**src/rtl/msdf_pkg.sv**
```systemverilog
// Shared definitions for the MSDF on-the-fly converter: signed-digit encodings
// and the controller state type.
package msdf_pkg;

    localparam logic [1:0] DIGIT_POS  = 2'b10;
    localparam logic [1:0] DIGIT_NEG  = 2'b01;
    localparam logic [1:0] DIGIT_ZERO = 2'b00;

    typedef enum logic {
        IDLE = 1'b0,
        RUN  = 1'b1
    } otf_state_t;

endpackage

```
**src/rtl/msdf_otf_step.sv**
```systemverilog
// One on-the-fly conversion step: shifts the Q/QM pair left by one digit.
// Purely combinational; any digit code other than +1/-1 converts as 0.
module msdf_otf_step
    import msdf_pkg::*;
#(
    parameter int W = 9
) (
    input  logic [W-1:0] q,
    input  logic [W-1:0] qm,
    input  logic [1:0]   d,
    output logic [W-1:0] q_next,
    output logic [W-1:0] qm_next
);

    localparam logic [W-1:0] ONE = W'(1);

    // Left shifts drop the MSB; the result range always fits in W bits.
    always_comb begin
        q_next  = q << 1;
        qm_next = (qm << 1) | ONE;
        unique case (d)
            DIGIT_POS: begin
                q_next  = (q << 1) | ONE;
                qm_next = q << 1;
            end
            DIGIT_NEG: begin
                q_next  = (qm << 1) | ONE;
                qm_next = qm << 1;
            end
            default: begin
                q_next  = q << 1;
                qm_next = (qm << 1) | ONE;
            end
        endcase
    end

endmodule

```
**src/rtl/msdf_otf_converter.sv**
```systemverilog
// MSDF signed-digit stream to two's-complement converter using Q/QM registers.
// Optional invalid-digit (2'b11) flag built only with MSDF_OTF_DIGIT_CHECK_EN.
module msdf_otf_converter
    import msdf_pkg::*;
#(
    parameter int N = 8
) (
    input  logic         clk,
    input  logic         reset,
    input  logic         io_start,
    input  logic [1:0]   io_d,
    output logic [N:0]   io_q,
    output logic         io_done,
    output logic         io_busy,
    output logic         io_err
);

    localparam int CW = (N > 2) ? $clog2(N) : 1;
    localparam logic [CW-1:0] CNT_LAST = CW'(N - 1);

    otf_state_t state, state_next;
    logic [N:0]    q, qm, q_src, qm_src, q_step, qm_step;
    logic [CW-1:0] cnt;
    logic          apply, init, finish;

    always_ff @(posedge clk or negedge reset) begin
        if (!reset) state <= IDLE;
        else        state <= state_next;
    end

    always_comb begin
        state_next = state;
        unique case (state)
            IDLE: if (io_start) state_next = RUN;
            RUN:  if (!io_start && cnt == CNT_LAST) state_next = IDLE;
            default: state_next = IDLE;
        endcase
    end

    // A start in RUN restarts the stream; the partial result is dropped.
    always_comb begin
        init    = io_start;
        apply   = io_start || (state == RUN);
        finish  = (state == RUN) && !io_start && (cnt == CNT_LAST);
        io_busy = (state == RUN);
    end

    assign q_src  = init ? '0 : q;
    assign qm_src = init ? '1 : qm;

    msdf_otf_step #(.W(N + 1)) u_step (
        .q       (q_src),
        .qm      (qm_src),
        .d       (io_d),
        .q_next  (q_step),
        .qm_next (qm_step)
    );

    always_ff @(posedge clk or negedge reset) begin
        if (!reset) begin
            q       <= '0;
            qm      <= '1;
            cnt     <= '0;
            io_q    <= '0;
            io_done <= 1'b0;
        end else begin
            io_done <= finish;
            if (apply) begin
                q  <= q_step;
                qm <= qm_step;
                if (init)        cnt <= CW'(1);
                else if (finish) cnt <= '0;
                else             cnt <= cnt + CW'(1);
            end
            if (finish) io_q <= q_step;
        end
    end

`ifdef MSDF_OTF_DIGIT_CHECK_EN
    logic err_acc, err_acc_next;

    assign err_acc_next = (init ? 1'b0 : err_acc) | (io_d == 2'b11);

    always_ff @(posedge clk or negedge reset) begin
        if (!reset) begin
            err_acc <= 1'b0;
            io_err  <= 1'b0;
        end else begin
            if (apply)  err_acc <= err_acc_next;
            if (finish) io_err  <= err_acc_next;
        end
    end
`else
    assign io_err = 1'b0;
`endif

endmodule

```
**config.mk**
```make
export PLATFORM = ihp-sg13g2
export DESIGN_NAME = msdf_otf_converter
export DESIGN_NICKNAME = d
export VERILOG_FILES = /design/src/rtl/msdf_pkg.sv /design/src/rtl/msdf_otf_step.sv /design/src/rtl/msdf_otf_converter.sv
export SDC_FILE = /design/constraint.sdc
export NUM_CORES = 1
export LEC_CHECK = 0
export BUFFER_PORTS_ARGS = -buffer_cell sg13g2_buf_4
export CORE_ASPECT_RATIO = 1.4
export CORE_MARGIN = 18
export CORE_UTILIZATION = 45
export CTS_BUF_LIST = sg13g2_buf_4 sg13g2_buf_8
export DETAILED_ROUTE_END_ITERATION = 16
export HOLD_SLACK_MARGIN = 0.1
export PLACE_DENSITY = 0.63
export SLEW_MARGIN = 20
export SYNTH_ARGS = -nofsm -noshare
export SYNTH_HDL_FRONTEND = slang
export SYNTH_SLANG_ARGS = --single-unit
```
**constraint.sdc**
```tcl
create_clock -name clk -period 0.8 [get_ports clk]
set_clock_uncertainty 0.15 [all_clocks]
set_input_delay 0.12 -clock clk [delete_from_list [all_inputs] [get_ports clk]]
set_output_delay 0.12 -clock clk [all_outputs]
set_load 0.02 [all_outputs]
```
# == Yosys cells after proc, flatten, opt, wreduce, memory -nomap -nowiden ==
# Cells that the tools add are included.
# classes
n_addsub,1
shifts,0
magnitude_cmp,0
eq_ne,3
reduce_logical,5
n_div,0
n_mul,0
mux,9
bitwise,1
# ops
op,n
$pmux 9 s2,1
$mux 8,2
$pmux 8 s2,1
$mux 3,2
$add 3x1->3 const B,1
$eq 3x3->1 const B,1
$logic_and 1x1->1,3
$eq 2x1->1 const B,1
$eq 2x2->1 const B,1
$mux 1,2
$pmux 1 s2,1
$logic_not 1->1,1
$logic_or 1x1->1,1
$not 1->1,1
# word_totals
in_bits,5
mem_count,0
mem_bits_rw,0
rom_bits,0
latchBits,0
register_bits,30
wordCells,25
output_inout_bits,12

# == Logic depth before layout (Yosys ltp) ==
# Gate-level depths: netlist of run 1.
# depth
depth_word,5
depth_mapped,5
mapped_depth_nobuf,3

# == Cells and area by module ==
# A second synthesis of run 1 with hierarchy kept.
# unflattened
cells_unflattened,129
hier_area_um2,2839.5
# by_module_without_submodules
module,area_each_um2,cells_each,seq_area_each_um2,n_inst
msdf_otf_converter,2454.9,107,1567.6,1
msdf_otf_step,384.7,22,0.0,1

# == Least setup slack after synthesis of run 1 ==
# Ideal clock, no wire load.
# synth_path
path_type,reg-to-reg
startpoint,"reg state, in the netlist io_busy"
endpoint,reg io_q[0]
stages_incl_launch_ff,6
setup_time_ns,0.122
path_buffers,2
path_slack_ns,-0.222
period_less_slack_ns,1.022
required_ns,0.528
arrival_ns,0.750
cell_sequence,dfrbpq_1 -> buf_8 -> inv_2 -> nor3_2 -> buf_8 -> mux2_1
# synth_between
elab_chain_len,2
# synth_rtl
item,line_no,text
"start, declared",msdf_otf_converter.sv:21,"otf_state_t state, state_next;"
"start signal, assigned",msdf_otf_converter.sv:28,else state <= state_next;
$logic_and 1x1->1 (2 in series),msdf_otf_converter.sv:44,finish = (state == RUN) && !io_start && (cnt == CNT_LAST);
net finish,msdf_otf_converter.sv:24,"logic apply, init, finish;"
"end signal, assigned",msdf_otf_converter.sv:75,if (finish) io_q <= q_step;
"end, declared",msdf_otf_converter.sv:12,"output logic [N:0] io_q,"
# The timed path passes the listed nets, and every way through them passes these cells.
# A chain may end at the register's enable or synchronous reset.

# == Final worst setup path of run 1 ==
# layout_path
startpoint,reg cnt[0]
endpoint,reg io_q[8]
# layout_between
elab_chain_len,2
# layout_rtl
item,line_no,text
"start, declared",msdf_otf_converter.sv:23,logic [CW-1:0] cnt;
"start signal, assigned",msdf_otf_converter.sv:73,else cnt <= cnt + CW'(1);
$eq 3x3->1,msdf_otf_converter.sv:44,
$logic_and 1x1->1,msdf_otf_converter.sv:44,
# Every way passes these cells.

==> flow_summary.json, run 1 <==
{
  "clk_pin_slew_ps": 40,
  "die_area_um2": 14000,
  "setup_tns_ps": -5120,
  "grt_pass1_wl_mm": 9.19,
  "initial_core_util_pct": 46.4,
  "ys_ff_latch": 30,
  "hold_class": "in -> reg",
  "cp.arrival_ps": 990,
  "rsz0062_at_grt": "true",
  "path_class": "reg -> reg",
  "core-area_um2": 6490,
  "drt_first_iter_violations": 91,
  "p_sw_mw": 1.04,
  "crit_path_max_fanout": 8,
  "powerDensity_nw_per_um2": 1110,
  "hold_ws_ps": -33.5,
  "p_int_mw": 3.78,
  "final_layout_size_suffix_gt1_share_pct": 31.4,
  "slew_headroom_pct": 90.8,
  "worstPathCellList": "nand3_1 > nor3_2 > buf_8 > mux2_1",
  "die_w_um": 105,
  "dp_hpwl_mm": 4.08,
  "cp-start-kind": "flop",
  "crit_required_ps": 750,
  "nNetsFinal": 245,
  "path_buf_inv": 1,
  "slowest_delay_ps": 190,
  "crit_family": "simple AND/OR/NAND/NOR gates",
  "hold_viol": 1,
  "overflow": 0,
  "seq_area_frac_synth_pct": 48.9,
  "drv_slew": 0,
  "grt_max_degree": 9,
  "cpMaxStageDelayCell": "dfrbpq_1",
  "syn_inst": 171,
  "finalCritPeriodShare_pct": 131,
  "post-route-drc-count": 0,
  "pwr-share-clk_pct": 17.5,
  "grt_usage_pct": 6.04,
  "area_growth_syn_to_layout_pct": 43.8,
  "n_antenna_cell": 0,
  "pin_count": 17,
  "drv_fanout": 0,
  "place_congestion": 0.449,
  "comb_power_share_pct": 27.3,
  "synth_cell_types": 24,
  "grt_pass1_vias": 1440,
  "clockBufferDepth": 2,
  "drt-total-wl_mm": 5.85,
  "ir_drop_uv": 6310,
  "layout_commonest_cell": "o21ai_1",
  "tap_cells": 0,
  "antenna_found_initial": 0,
  "outcome": "complete, but fails checks",
  "cts.sinks": 30,
  "placementRows": 25,
  "portBuffers": 15,
  "cp-end-kind": "flop",
  "h-tree-depth": 3,
  "drt_pass1_iterations": 4,
  "regArea_um2": 1490,
  "avgSynthCellArea_um2": 17.6,
  "violations": "negative hold slack, negative setup slack",
  "yosysWarnings": 1,
  "wl_per_cell_um": 23.9,
  "p_leak_nw": 183,
  "synth_nets": 176,
  "sw_frac_of_total_pct": 21.6,
  "viasPerCell": 5.93,
  "multi_input_area_um2": 1350,
  "finalSetupViolations": 38,
  "layout_common_cells": "o21ai_1 (28), buf_8 (27), buf_1 (24)",
  "max_freq_mhz": 954,
  "maxCapViolCount": 0,
  "clk_latency_ps": 220,
  "via_count": 1453,
  "seqPwrFrac_pct": 55.2,
  "cts_tree": "built",
  "post-route-min-period_ps": 1050,
  "clock-root-buffer": "buf_4",
  "worstMarginPinSlew_ps": 232,
  "cts_made_buffers": 9,
  "die_y_um": 133,
  "antenna_left": 0,
  "final.setup.worst_slack_ps": -248,
  "nFillCells": 288,
  "syn-cell-area_um2": 3010
}
cells in the mapped netlist:
| library cell | instances | share of area (%) |
|---|---|---|
| a21o_1 | 2 | 0.84 |
| a21oi_1 | 2 | 0.60 |
| a22oi_1 | 14 | 5.0 |
| and2_1 | 14 | 4.2 |
| buf_1 | 5 | 1.2 |
| buf_16 | 1 | 1.5 |
| buf_2 | 5 | 1.5 |
| buf_8 | 3 | 2.4 |
| dfrbpq_1 | 30 | 49 |
| inv_1 | 2 | 0.36 |
| inv_2 | 1 | 0.24 |
| mux2_1 | 17 | 10 |
| nand2_1 | 2 | 0.48 |
| nand2b_1 | 10 | 3.0 |
| nand3_1 | 2 | 0.60 |
| nor2_1 | 3 | 0.72 |
| nor2b_1 | 23 | 6.9 |
| nor2b_2 | 1 | 0.42 |
| nor3_1 | 1 | 0.30 |
| nor3_2 | 1 | 0.54 |
| o21ai_1 | 28 | 8.4 |
| or2_1 | 1 | 0.30 |
| tielo | 1 | 0.24 |
| xor2_1 | 2 | 0.97 |
kinds of logic (layout without fill, tap and decap cells):
family,Yosys count,count (layout),synth area share (%)
AOI/OAI and AO/OA,46,46,14.9
buffers and inverters,17,91,7.18
xor gates and xnor gates,2,2,0.965
muxes,17,17,10.3
DFF,30,30,48.9
other,1,1,0.241
and+or+nand+nor,58,58,17.6
path summary, 6_finish.rpt:
path | start | to | slack, ps | cells past startpoint
setup / recovery | cnt[0]$_DFFE_PN0P_ | io_q[8]$_DFFE_PN0P_ | -250 | 4
hold / removal | io_start | q[7]$_DFFE_PN0P_ | -30 | 2
setup reg to reg | cnt[0]$_DFFE_PN0P_ | io_q[8]$_DFFE_PN0P_ | -250 | 4
hold reg to reg | q[0]$_DFFE_PN0P_ | q[0]$_DFFE_PN0P_ | 180 | 2
max in group asynchronous | reset | io_q[1]$_DFFE_PN0P_ | -40 | 3
min in group asynchronous | reset | io_busy$_DFF_PN0_ | 240 | 2
worst reg2reg max path: cells and delay by family, from the launching register on:
kind	cells	stage delay, ps
multiplexers	1	160
AND/OR/NAND/NOR	2	300
buffers and inverters	1	130
flip-flops	1	190
layout make-up:
type / count / area share (%)
Clock buffer: 9 / 3.02
Clock inverter: 7 / 0.881
Inverter: 3 / 0.671
Multi-Input combinational cell: 123 / 31.3
Sequential cell: 30 / 34.4
Tie cell: 1 / 0.168
Timing Repair Buffer: 72 / 29.6
power groups by stage:
stage	logic (mW)	clock network, mW	registers [mW]
CTS	1.09	0.858	2.60
detailed placement	0.994	0	2.62
floorplan	0.419	0	2.70
global placement	0.974	0	2.61
global route	1.40	0.930	2.69
finish	1.31	0.843	2.66
flip-flops by register name (all words and copies together), names as in the netlist:
name     flops
q            8
io_busy      1
cnt          3
qm           8
io_q         9
io_done      1
metrics by stage:
step | utilization (%) | instance area, µm² | instances | setup WS, ps | total power [mW]
after floorplan | - | 3030 | 171 | -162 | 3.12
after global placement | 55.4 | 3590 | 216 | -193 | 3.58
after detailed placement | 55.4 | 3590 | 216 | -224 | 3.61
after CTS | 62.6 | 4060 | 239 | -233 | 4.55
after global routing | 66.7 | 4330 | 245 | -286 | 5.01
final | 66.7 | 4330 | 245 | -248 | 4.82
routing by layer:
layer	vias to the layer above	routed length, µm	global-route usage, %
Metal5	-	0	0
Metal4	0	131	0
Metal3	29	2280	8.14
Metal2	668	3440	17.1
Metal1	756	-	-
repair_timing:
| item | 4_1_cts | 5_1_grt |
|---|---|---|
| gates cloned | 0 | 0 |
| setup buffers | 6 | 9 |
| setup endpoints to repair | 31 | 68 |
| hold buffers | 2 | 1 |
| gates resized for setup | 28 | 32 |
| pin swaps | 10 | 15 |
| endpoints found under the hold margin | 19 | 20 |
No activity file was read; power rests on OpenSTA's default activity.
==> inputs of run 2 (changes only) <==
--- a/config.mk
+++ b/config.mk
@@ -6,13 +6,14 @@
 export NUM_CORES = 1
 export LEC_CHECK = 0
 export BUFFER_PORTS_ARGS = -buffer_cell sg13g2_buf_4
+export CAP_MARGIN = 30
 export CORE_ASPECT_RATIO = 1.4
 export CORE_MARGIN = 18
 export CORE_UTILIZATION = 45
 export CTS_BUF_LIST = sg13g2_buf_4 sg13g2_buf_8
 export DETAILED_ROUTE_END_ITERATION = 16
 export HOLD_SLACK_MARGIN = 0.1
-export PLACE_DENSITY = 0.63
+export PLACE_DENSITY = 0.61
 export SLEW_MARGIN = 20
 export SYNTH_ARGS = -nofsm -noshare
 export SYNTH_HDL_FRONTEND = slang
==> constraint.sdc (replaced) <==
create_clock -name clk -period 1.2 [get_ports clk]
set_clock_uncertainty 0.15 [all_clocks]
set_input_delay 0.18 -clock clk [delete_from_list [all_inputs] [get_ports clk]]
set_output_delay 0.18 -clock clk [all_outputs]
set_load 0.02 [all_outputs]
==> run 2 against run 1 <==
  * The flow now finishes without violations
  * Non-clock buffer count fell by 29
  * Sequential power fell by 35%
  * Clock power fell by 39%
  * Sequential share of layout area is 8.6 points higher
  * Combinational power fell by 55%
  * Worst hold slack improved by 150 ps
  * Critical path depth unchanged
  * Largest cell class unchanged
==> flow_summary.json, run 2 (synthesized netlist as in run 1, its figures left out) <==
{
  "layout_common_cells": "dfrbpq_1 (30), o21ai_1 (28), buf_4 (25)",
  "drt_pass1_iterations": 4,
  "final_layout_size_suffix_gt1_share_pct": 16.1,
  "nFillCells": 362,
  "area_growth_syn_to_layout_pct": 13.5,
  "hold_class": "in -> reg",
  "core-area_um2": 6490,
  "crit_path_max_fanout": 8,
  "grt_pass1_vias": 1360,
  "dpl_cell_area_um2": 3250,
  "path_common_cell": "buf_4",
  "grt_max_degree": 9,
  "worstPathCellList": "buf_4 > buf_8 > buf_1 > buf_4",
  "ir_drop_uv": 2750,
  "layout_commonest_cell": "dfrbpq_1",
  "via_count": 1314,
  "post-route-min-period_ps": 1120,
  "nNetsFinal": 216,
  "slowest_delay_ps": 190,
  "finalSetupViolations": 0,
  "grt_pass1_wl_mm": 8.35,
  "top_register": "io_q",
  "die_area_um2": 14000,
  "cts_made_buffers": 9,
  "tap_cells": 0,
  "cts_tree": "built",
  "hold_depth": 3,
  "viasPerCell": 6.23,
  "initial_core_util_pct": 46.4,
  "finalCritPeriodShare_pct": 93.7,
  "cp.arrival_ps": 790,
  "drv_fanout": 0,
  "die_w_um": 105,
  "wl_per_cell_um": 24.5,
  "maxCapViolCount": 0,
  "final_util_pct": 52.6,
  "postLayoutCellArea_um2": 3410,
  "n_antenna_cell": 0,
  "wl_metal3_mm": 2.23,
  "cp.depth": 4,
  "clk_pin_slew_ps": 40,
  "antenna_found_initial": 0,
  "overflow": 0,
  "antenna_left": 0,
  "hold_viol": 0,
  "drv_slew": 0,
  "drt-total-wl_mm": 5.18,
  "power.total_mw": 2.84,
  "reg_top3": "io_q x9, q x8, qm x8",
  "crit_family": "buffers and inverters",
  "slew_headroom_pct": 90.6,
  "grt_usage_pct": 5.60,
  "post-route-drc-count": 0,
  "cp-start-kind": "flop",
  "top_layer_used": "Metal4",
  "setup_tns_ps": 0,
  "powerDensity_nw_per_um2": 830,
  "path_class": "reg -> out",
  "multi_input_area_um2": 1320,
  "rsz0062_at_grt": "false",
  "cts_setup_buffers": 0,
  "p_leak_nw": 213,
  "die_y_um": 133,
  "dp_hpwl_mm": 3.81,
  "pin_count": 17,
  "path_buf_inv": 4,
  "place_congestion": 0.438,
  "crit_required_ps": 870,
  "cts.sinks": 30,
  "max_freq_mhz": 889,
  "drt_first_iter_violations": 114,
  "r2r_cells": 4,
  "cp-end-kind": "output pin",
  "hold_ws_ps": 115,
  "worstMarginPinSlew_ps": 237,
  "clk_latency_ps": 220,
  "placementRows": 25,
  "clock-root-buffer": "buf_4",
  "cpMaxStageDelayCell": "dfrbpq_1",
  "clockBufferDepth": 2,
  "portBuffers": 15,
  "outcome": "complete, no violations",
  "metal4WireLength_um": 97,
  "h-tree-depth": 3,
  "wl_metal2_mm": 2.85,
  "regArea_um2": 1470,
  "largest_reg_flops": 9
}
==> run 2: cell count changes in the layout (fill, tap and decap cells not counted), sizes merged <==
cell / before / now
buf: 79 / 51
inv: 10 / 5
dlygate4sd2: 1 / 0
==> run 2: layout make-up <==
cell class / count / share of cell area [%]
Clock buffer: 9 / 3.83
Clock inverter: 2 / 0.319
Inverter: 3 / 0.531
Multi-Input combinational cell: 123 / 38.5
Sequential cell: 30 / 43.0
Tie cell: 1 / 0.213
Timing Repair Buffer: 43 / 13.5
==> run 2: what timing repair did <==
| action | in CTS | in global routing |
|---|---|---|
| setup endpoints to repair | 0 | 1 |
| gates resized for setup | 0 | 1 |
| hold buffers | 1 | 0 |
| endpoints found under the hold margin | 2 | 0 |
==> run 2: stage by stage <==
step / setup WS, ps / cells
2_1_floorplan: 178 / 171
3_3_place_gp: 120 / 199
3_5_place_dp: 101 / 199
4_1_cts: 38.4 / 211
5_1_grt: 1.28 / 211
6_report: 75.2 / 211
==> run 2: layer usage <==
| layer | global-route usage (%) | vias up |
|---|---|---|
| Metal2 | 14.9 | 596 |
| Metal3 | 8.30 | 23 |
| Metal1 | - | 695 |
| Metal4 | 0 | 0 |
| Metal5 | 0 | - |
==> run 2: final timing paths <==
check	start	to	slack (ps)
max	io_busy$_DFF_PN0_	io_busy	80
min	io_start	io_done$_DFF_PN0_	110
max reg2reg	cnt[0]$_DFFE_PN0P_	io_q[0]$_DFFE_PN0P_	90
min reg2reg	io_q[4]$_DFFE_PN0P_	io_q[4]$_DFFE_PN0P_	170
max in group asynchronous	reset	cnt[0]$_DFFE_PN0P_	220
min in group asynchronous	reset	cnt[2]$_DFFE_PN0P_	380
==> run 2: tightest hold or removal path, stage by stage <==
cell and delay (ps):
buf_4 90, nor3_2 40, buf_1 120
==> run 2: power breakdown <==
group / total, mW / switching (mW) / internal, mW
Clock: 0.514 / 0.236 / 0.278
Sequential: 1.73 / 0.0923 / 1.64
Combinational: 0.593 / 0.265 / 0.328
==> inputs of run 3 (changes only) <==
--- a/config.mk
+++ b/config.mk
@@ -5,6 +5,7 @@
 export SDC_FILE = /design/constraint.sdc
 export NUM_CORES = 1
 export LEC_CHECK = 0
+export ABC_AREA = 1
 export BUFFER_PORTS_ARGS = -buffer_cell sg13g2_buf_4
 export CAP_MARGIN = 30
 export CORE_ASPECT_RATIO = 1.4
==> run 3 against run 2 <==
  * Die area fell by 5.5%
  * Via count decreased by 5.6%
  * Non-clock buffer count decreased by 12
  * Combinational power down 42%
  * Wire length down 15%
  * Sequential power fell by 8%
  * Register-to-register slack about the same
  * Final cell count is 11% higher
  * Critical endpoint is now io_q[5]$_DFFE_PN0P_
  * Largest cell class unchanged
  * Largest power group unchanged
  * Highest routed layer unchanged
==> flow_summary.json, run 3 <==
{
  "fin_cells": 234,
  "max_freq_mhz": 860,
  "worstPathCellList": "buf_4 > inv_8 > dlygate4sd3_1 > nand2_2 > nor3_2 > buf_2 > nand2_1 > nand2_1",
  "die_w_um": 102,
  "post-route-min-period_ps": 1160,
  "seq_area_frac_synth_pct": 53.0,
  "wl_metal2_mm": 2.40,
  "syn-cell-area_um2": 2770,
  "drv_fanout": 0,
  "p_leak_nw": 186,
  "yosysWarnings": 1,
  "cts_setup_buffers": 0,
  "drv_slew": 0,
  "ir_drop_uv": 4690,
  "reg_top3": "io_q x9, q x8, qm x8",
  "synth_cell_types": 18,
  "synth_top_cell_area_share_pct": 53.0,
  "worstMarginPinSlew_ps": 302,
  "path_buf_inv": 4,
  "hold_class": "reg -> reg",
  "powerDensity_nw_per_um2": 764,
  "timing.rr.start": "io_busy$_DFF_PN0_",
  "die_y_um": 129,
  "h-tree-depth": 3,
  "cp-start-kind": "input pin",
  "synth_nets": 202,
  "area_growth_syn_to_layout_pct": 15.5,
  "top_register": "io_q",
  "drt-total-wl_mm": 4.40,
  "layout_common_cells": "nand2_1 (115), dfrbpq_1 (30), buf_4 (24)",
  "n_antenna_cell": 0,
  "die_area_um2": 13200,
  "r2r_cells": 4,
  "cp.arrival_ps": 1110,
  "grt_pass1_wl_mm": 7.30,
  "metal4WireLength_um": 60,
  "synth.most_common_cell": "nand2_1",
  "antenna_found_initial": 0,
  "overflow": 0,
  "synthFlopType": "dfrbpq_1",
  "r2r-end": "cnt[1]$_DFFE_PN0P_",
  "rsz0062_at_grt": "false",
  "final_layout_size_suffix_gt1_share_pct": 15.4,
  "r2r_setup_slack_ps": 100,
  "ys_top_cells_by_area": "dfrbpq_1 (53%), nand2_1 (30%), nor2_1 (3.4%)",
  "cpMaxStageDelayCell": "dlygate4sd3_1",
  "placementRows": 24,
  "cp-end-kind": "flop",
  "viasPerCell": 5.30,
  "pin_count": 17,
  "numPlacedInstances": 220,
  "setup_tns_ps": 0,
  "drt_first_iter_violations": 76,
  "hold_viol": 0,
  "antenna_left": 0,
  "path_common_cell": "nand2_1",
  "path_class": "in -> reg",
  "dp_hpwl_mm": 3.45,
  "initial_core_util_pct": 46.5,
  "ys_ff_latch": 30,
  "core-area_um2": 5970,
  "maxCapViolCount": 0,
  "post-route-drc-count": 0,
  "crit_required_ps": 1150,
  "layout_commonest_cell": "nand2_1",
  "grt_max_degree": 9,
  "place_congestion": 0.471,
  "outcome": "complete, no violations",
  "finalCritPeriodShare_pct": 96.9,
  "drt_pass1_iterations": 4,
  "cts_made_buffers": 9,
  "nNetsFinal": 239,
  "crit_family": "buffers and inverters",
  "avgSynthCellArea_um2": 14.1,
  "via_count": 1240,
  "clockBufferDepth": 2,
  "hold_depth": 2,
  "clk_latency_ps": 220,
  "cts.sinks": 30,
  "syn_inst": 197,
  "slew_headroom_pct": 88.0,
  "min_to": "io_q[0]$_DFFE_PN0P_",
  "grt_pass1_vias": 1307,
  "tap_cells": 0,
  "synth_common_cells": "nand2_1 (115), dfrbpq_1 (30), inv_1 (13), nor2_1 (13), nand3_1 (8)",
  "synth_area_leader_cell": "dfrbpq_1",
  "cts_tree": "built",
  "largest_reg_flops": 9,
  "min_from": "io_q[0]$_DFFE_PN0P_",
  "wl_metal3_mm": 1.94,
  "slowest_delay_ps": 380,
  "wl_per_cell_um": 18.8,
  "crit_path_max_fanout": 8,
  "clock-root-buffer": "buf_4",
  "finalSetupViolations": 0,
  "portBuffers": 15,
  "clk_pin_slew_ps": 30,
  "grt_usage_pct": 5.32
}
[run 3: changes by cell type in the layout (fill, tap and decap cells not counted), moves of 3 or more]
| cell | previous run | this run |
|---|---|---|
| nor2_1 | 3 | 12 |
| nand2b_1 | 10 | 0 |
| a22oi_1 | 14 | 0 |
| buf_1 | 20 | 8 |
| and2_1 | 14 | 0 |
| o21ai_1 | 28 | 3 |
| mux2_1 | 17 | 1 |
| nor2b_1 | 23 | 1 |
| nand2_1 | 2 | 115 |
| inv_1 | 4 | 15 |
| nand3_1 | 2 | 8 |
| nand2_2 | 0 | 3 |
[run 3: routing by layer]
metal / GRT usage [%] / part of all wire (%) / vias up
Metal1: - / - / 695
Metal2: 13.6 / 55 / 532
Metal3: 8.53 / 44 / 13
Metal4: 0 / 1.4 / 0
Metal5: 0 / 0 / -
[run 3: cells by family after synthesis]
group	Yosys count	synth area share, %
buffers and inverters	20	6.54
other	1	0.262
and+or+nand+nor	141	38.2
DFF	30	53.0
AOI/OAI and AO/OA	4	1.31
muxes	1	0.654
[run 3: how the worst max path moves through the flow]
stage / cells after the start / slack, ps / start / end
6_report: 8 / 40 / io_start / io_q[5]$_DFFE_PN0P_
5_1_grt: 8 / 10 / io_start / io_q[2]$_DFFE_PN0P_
4_1_cts: 9 / 10 / io_start / io_q[2]$_DFFE_PN0P_
3_5_place_dp: 6 / 90 / io_busy$_DFF_PN0_ / qm[4]$_DFFE_PN1P_
3_3_place_gp: 6 / 130 / io_busy$_DFF_PN0_ / qm[3]$_DFFE_PN1P_
2_1_floorplan: 6 / 230 / io_busy$_DFF_PN0_ / qm[6]$_DFFE_PN1P_
[run 3: worst register-to-register path: cells and delay by family (launching register included)]
family / cells / stage delay (ps)
buffers and inverters: 1 / 370
AND/OR/NAND/NOR: 3 / 240
flip-flops: 1 / 230
[run 3: timing repair]
item / in CTS / in global routing
gates resized for setup: 0 / 4
setup endpoints to repair: 0 / 10
hold endpoints to repair: 7 / 0
hold buffers: 3 / 0
[run 3: layout make-up]
class	count	area [µm²]
clock buffers	9	131
inverters	15	96.2
clock inverters	2	10.9
flip-flops and latches	30	1470
tie cells	1	7.26
repair buffers	31	370
multi-input cells	146	1120
fillers	362	2760
[run 3: per-stage QoR]
| stage | setup slack (ps) | utilization, % | hold WS, ps | total power [mW] | instance area (µm²) |
|---|---|---|---|---|---|
| final | 37.5 | 53.7 | 145 | 2.45 | 3200 |
| after global routing | 14.9 | 53.7 | 148 | 2.56 | 3200 |
| after CTS | 10.3 | 53.5 | 142 | 2.47 | 3190 |
| after global placement | 127 | 50.3 | 131 | 1.93 | 3000 |
| after floorplan | 230 | - | 121 | 1.78 | 2770 |
| after detailed placement | 92.4 | 50.3 | 136 | 1.94 | 3000 |
[run 3: report_power, final]
| group | total (mW) | switching [mW] | internal (mW) |
|---|---|---|---|
| Combinational | 0.345 | 0.185 | 0.159 |
| Clock | 0.517 | 0.239 | 0.278 |
| Sequential | 1.59 | 0.0512 | 1.53 |
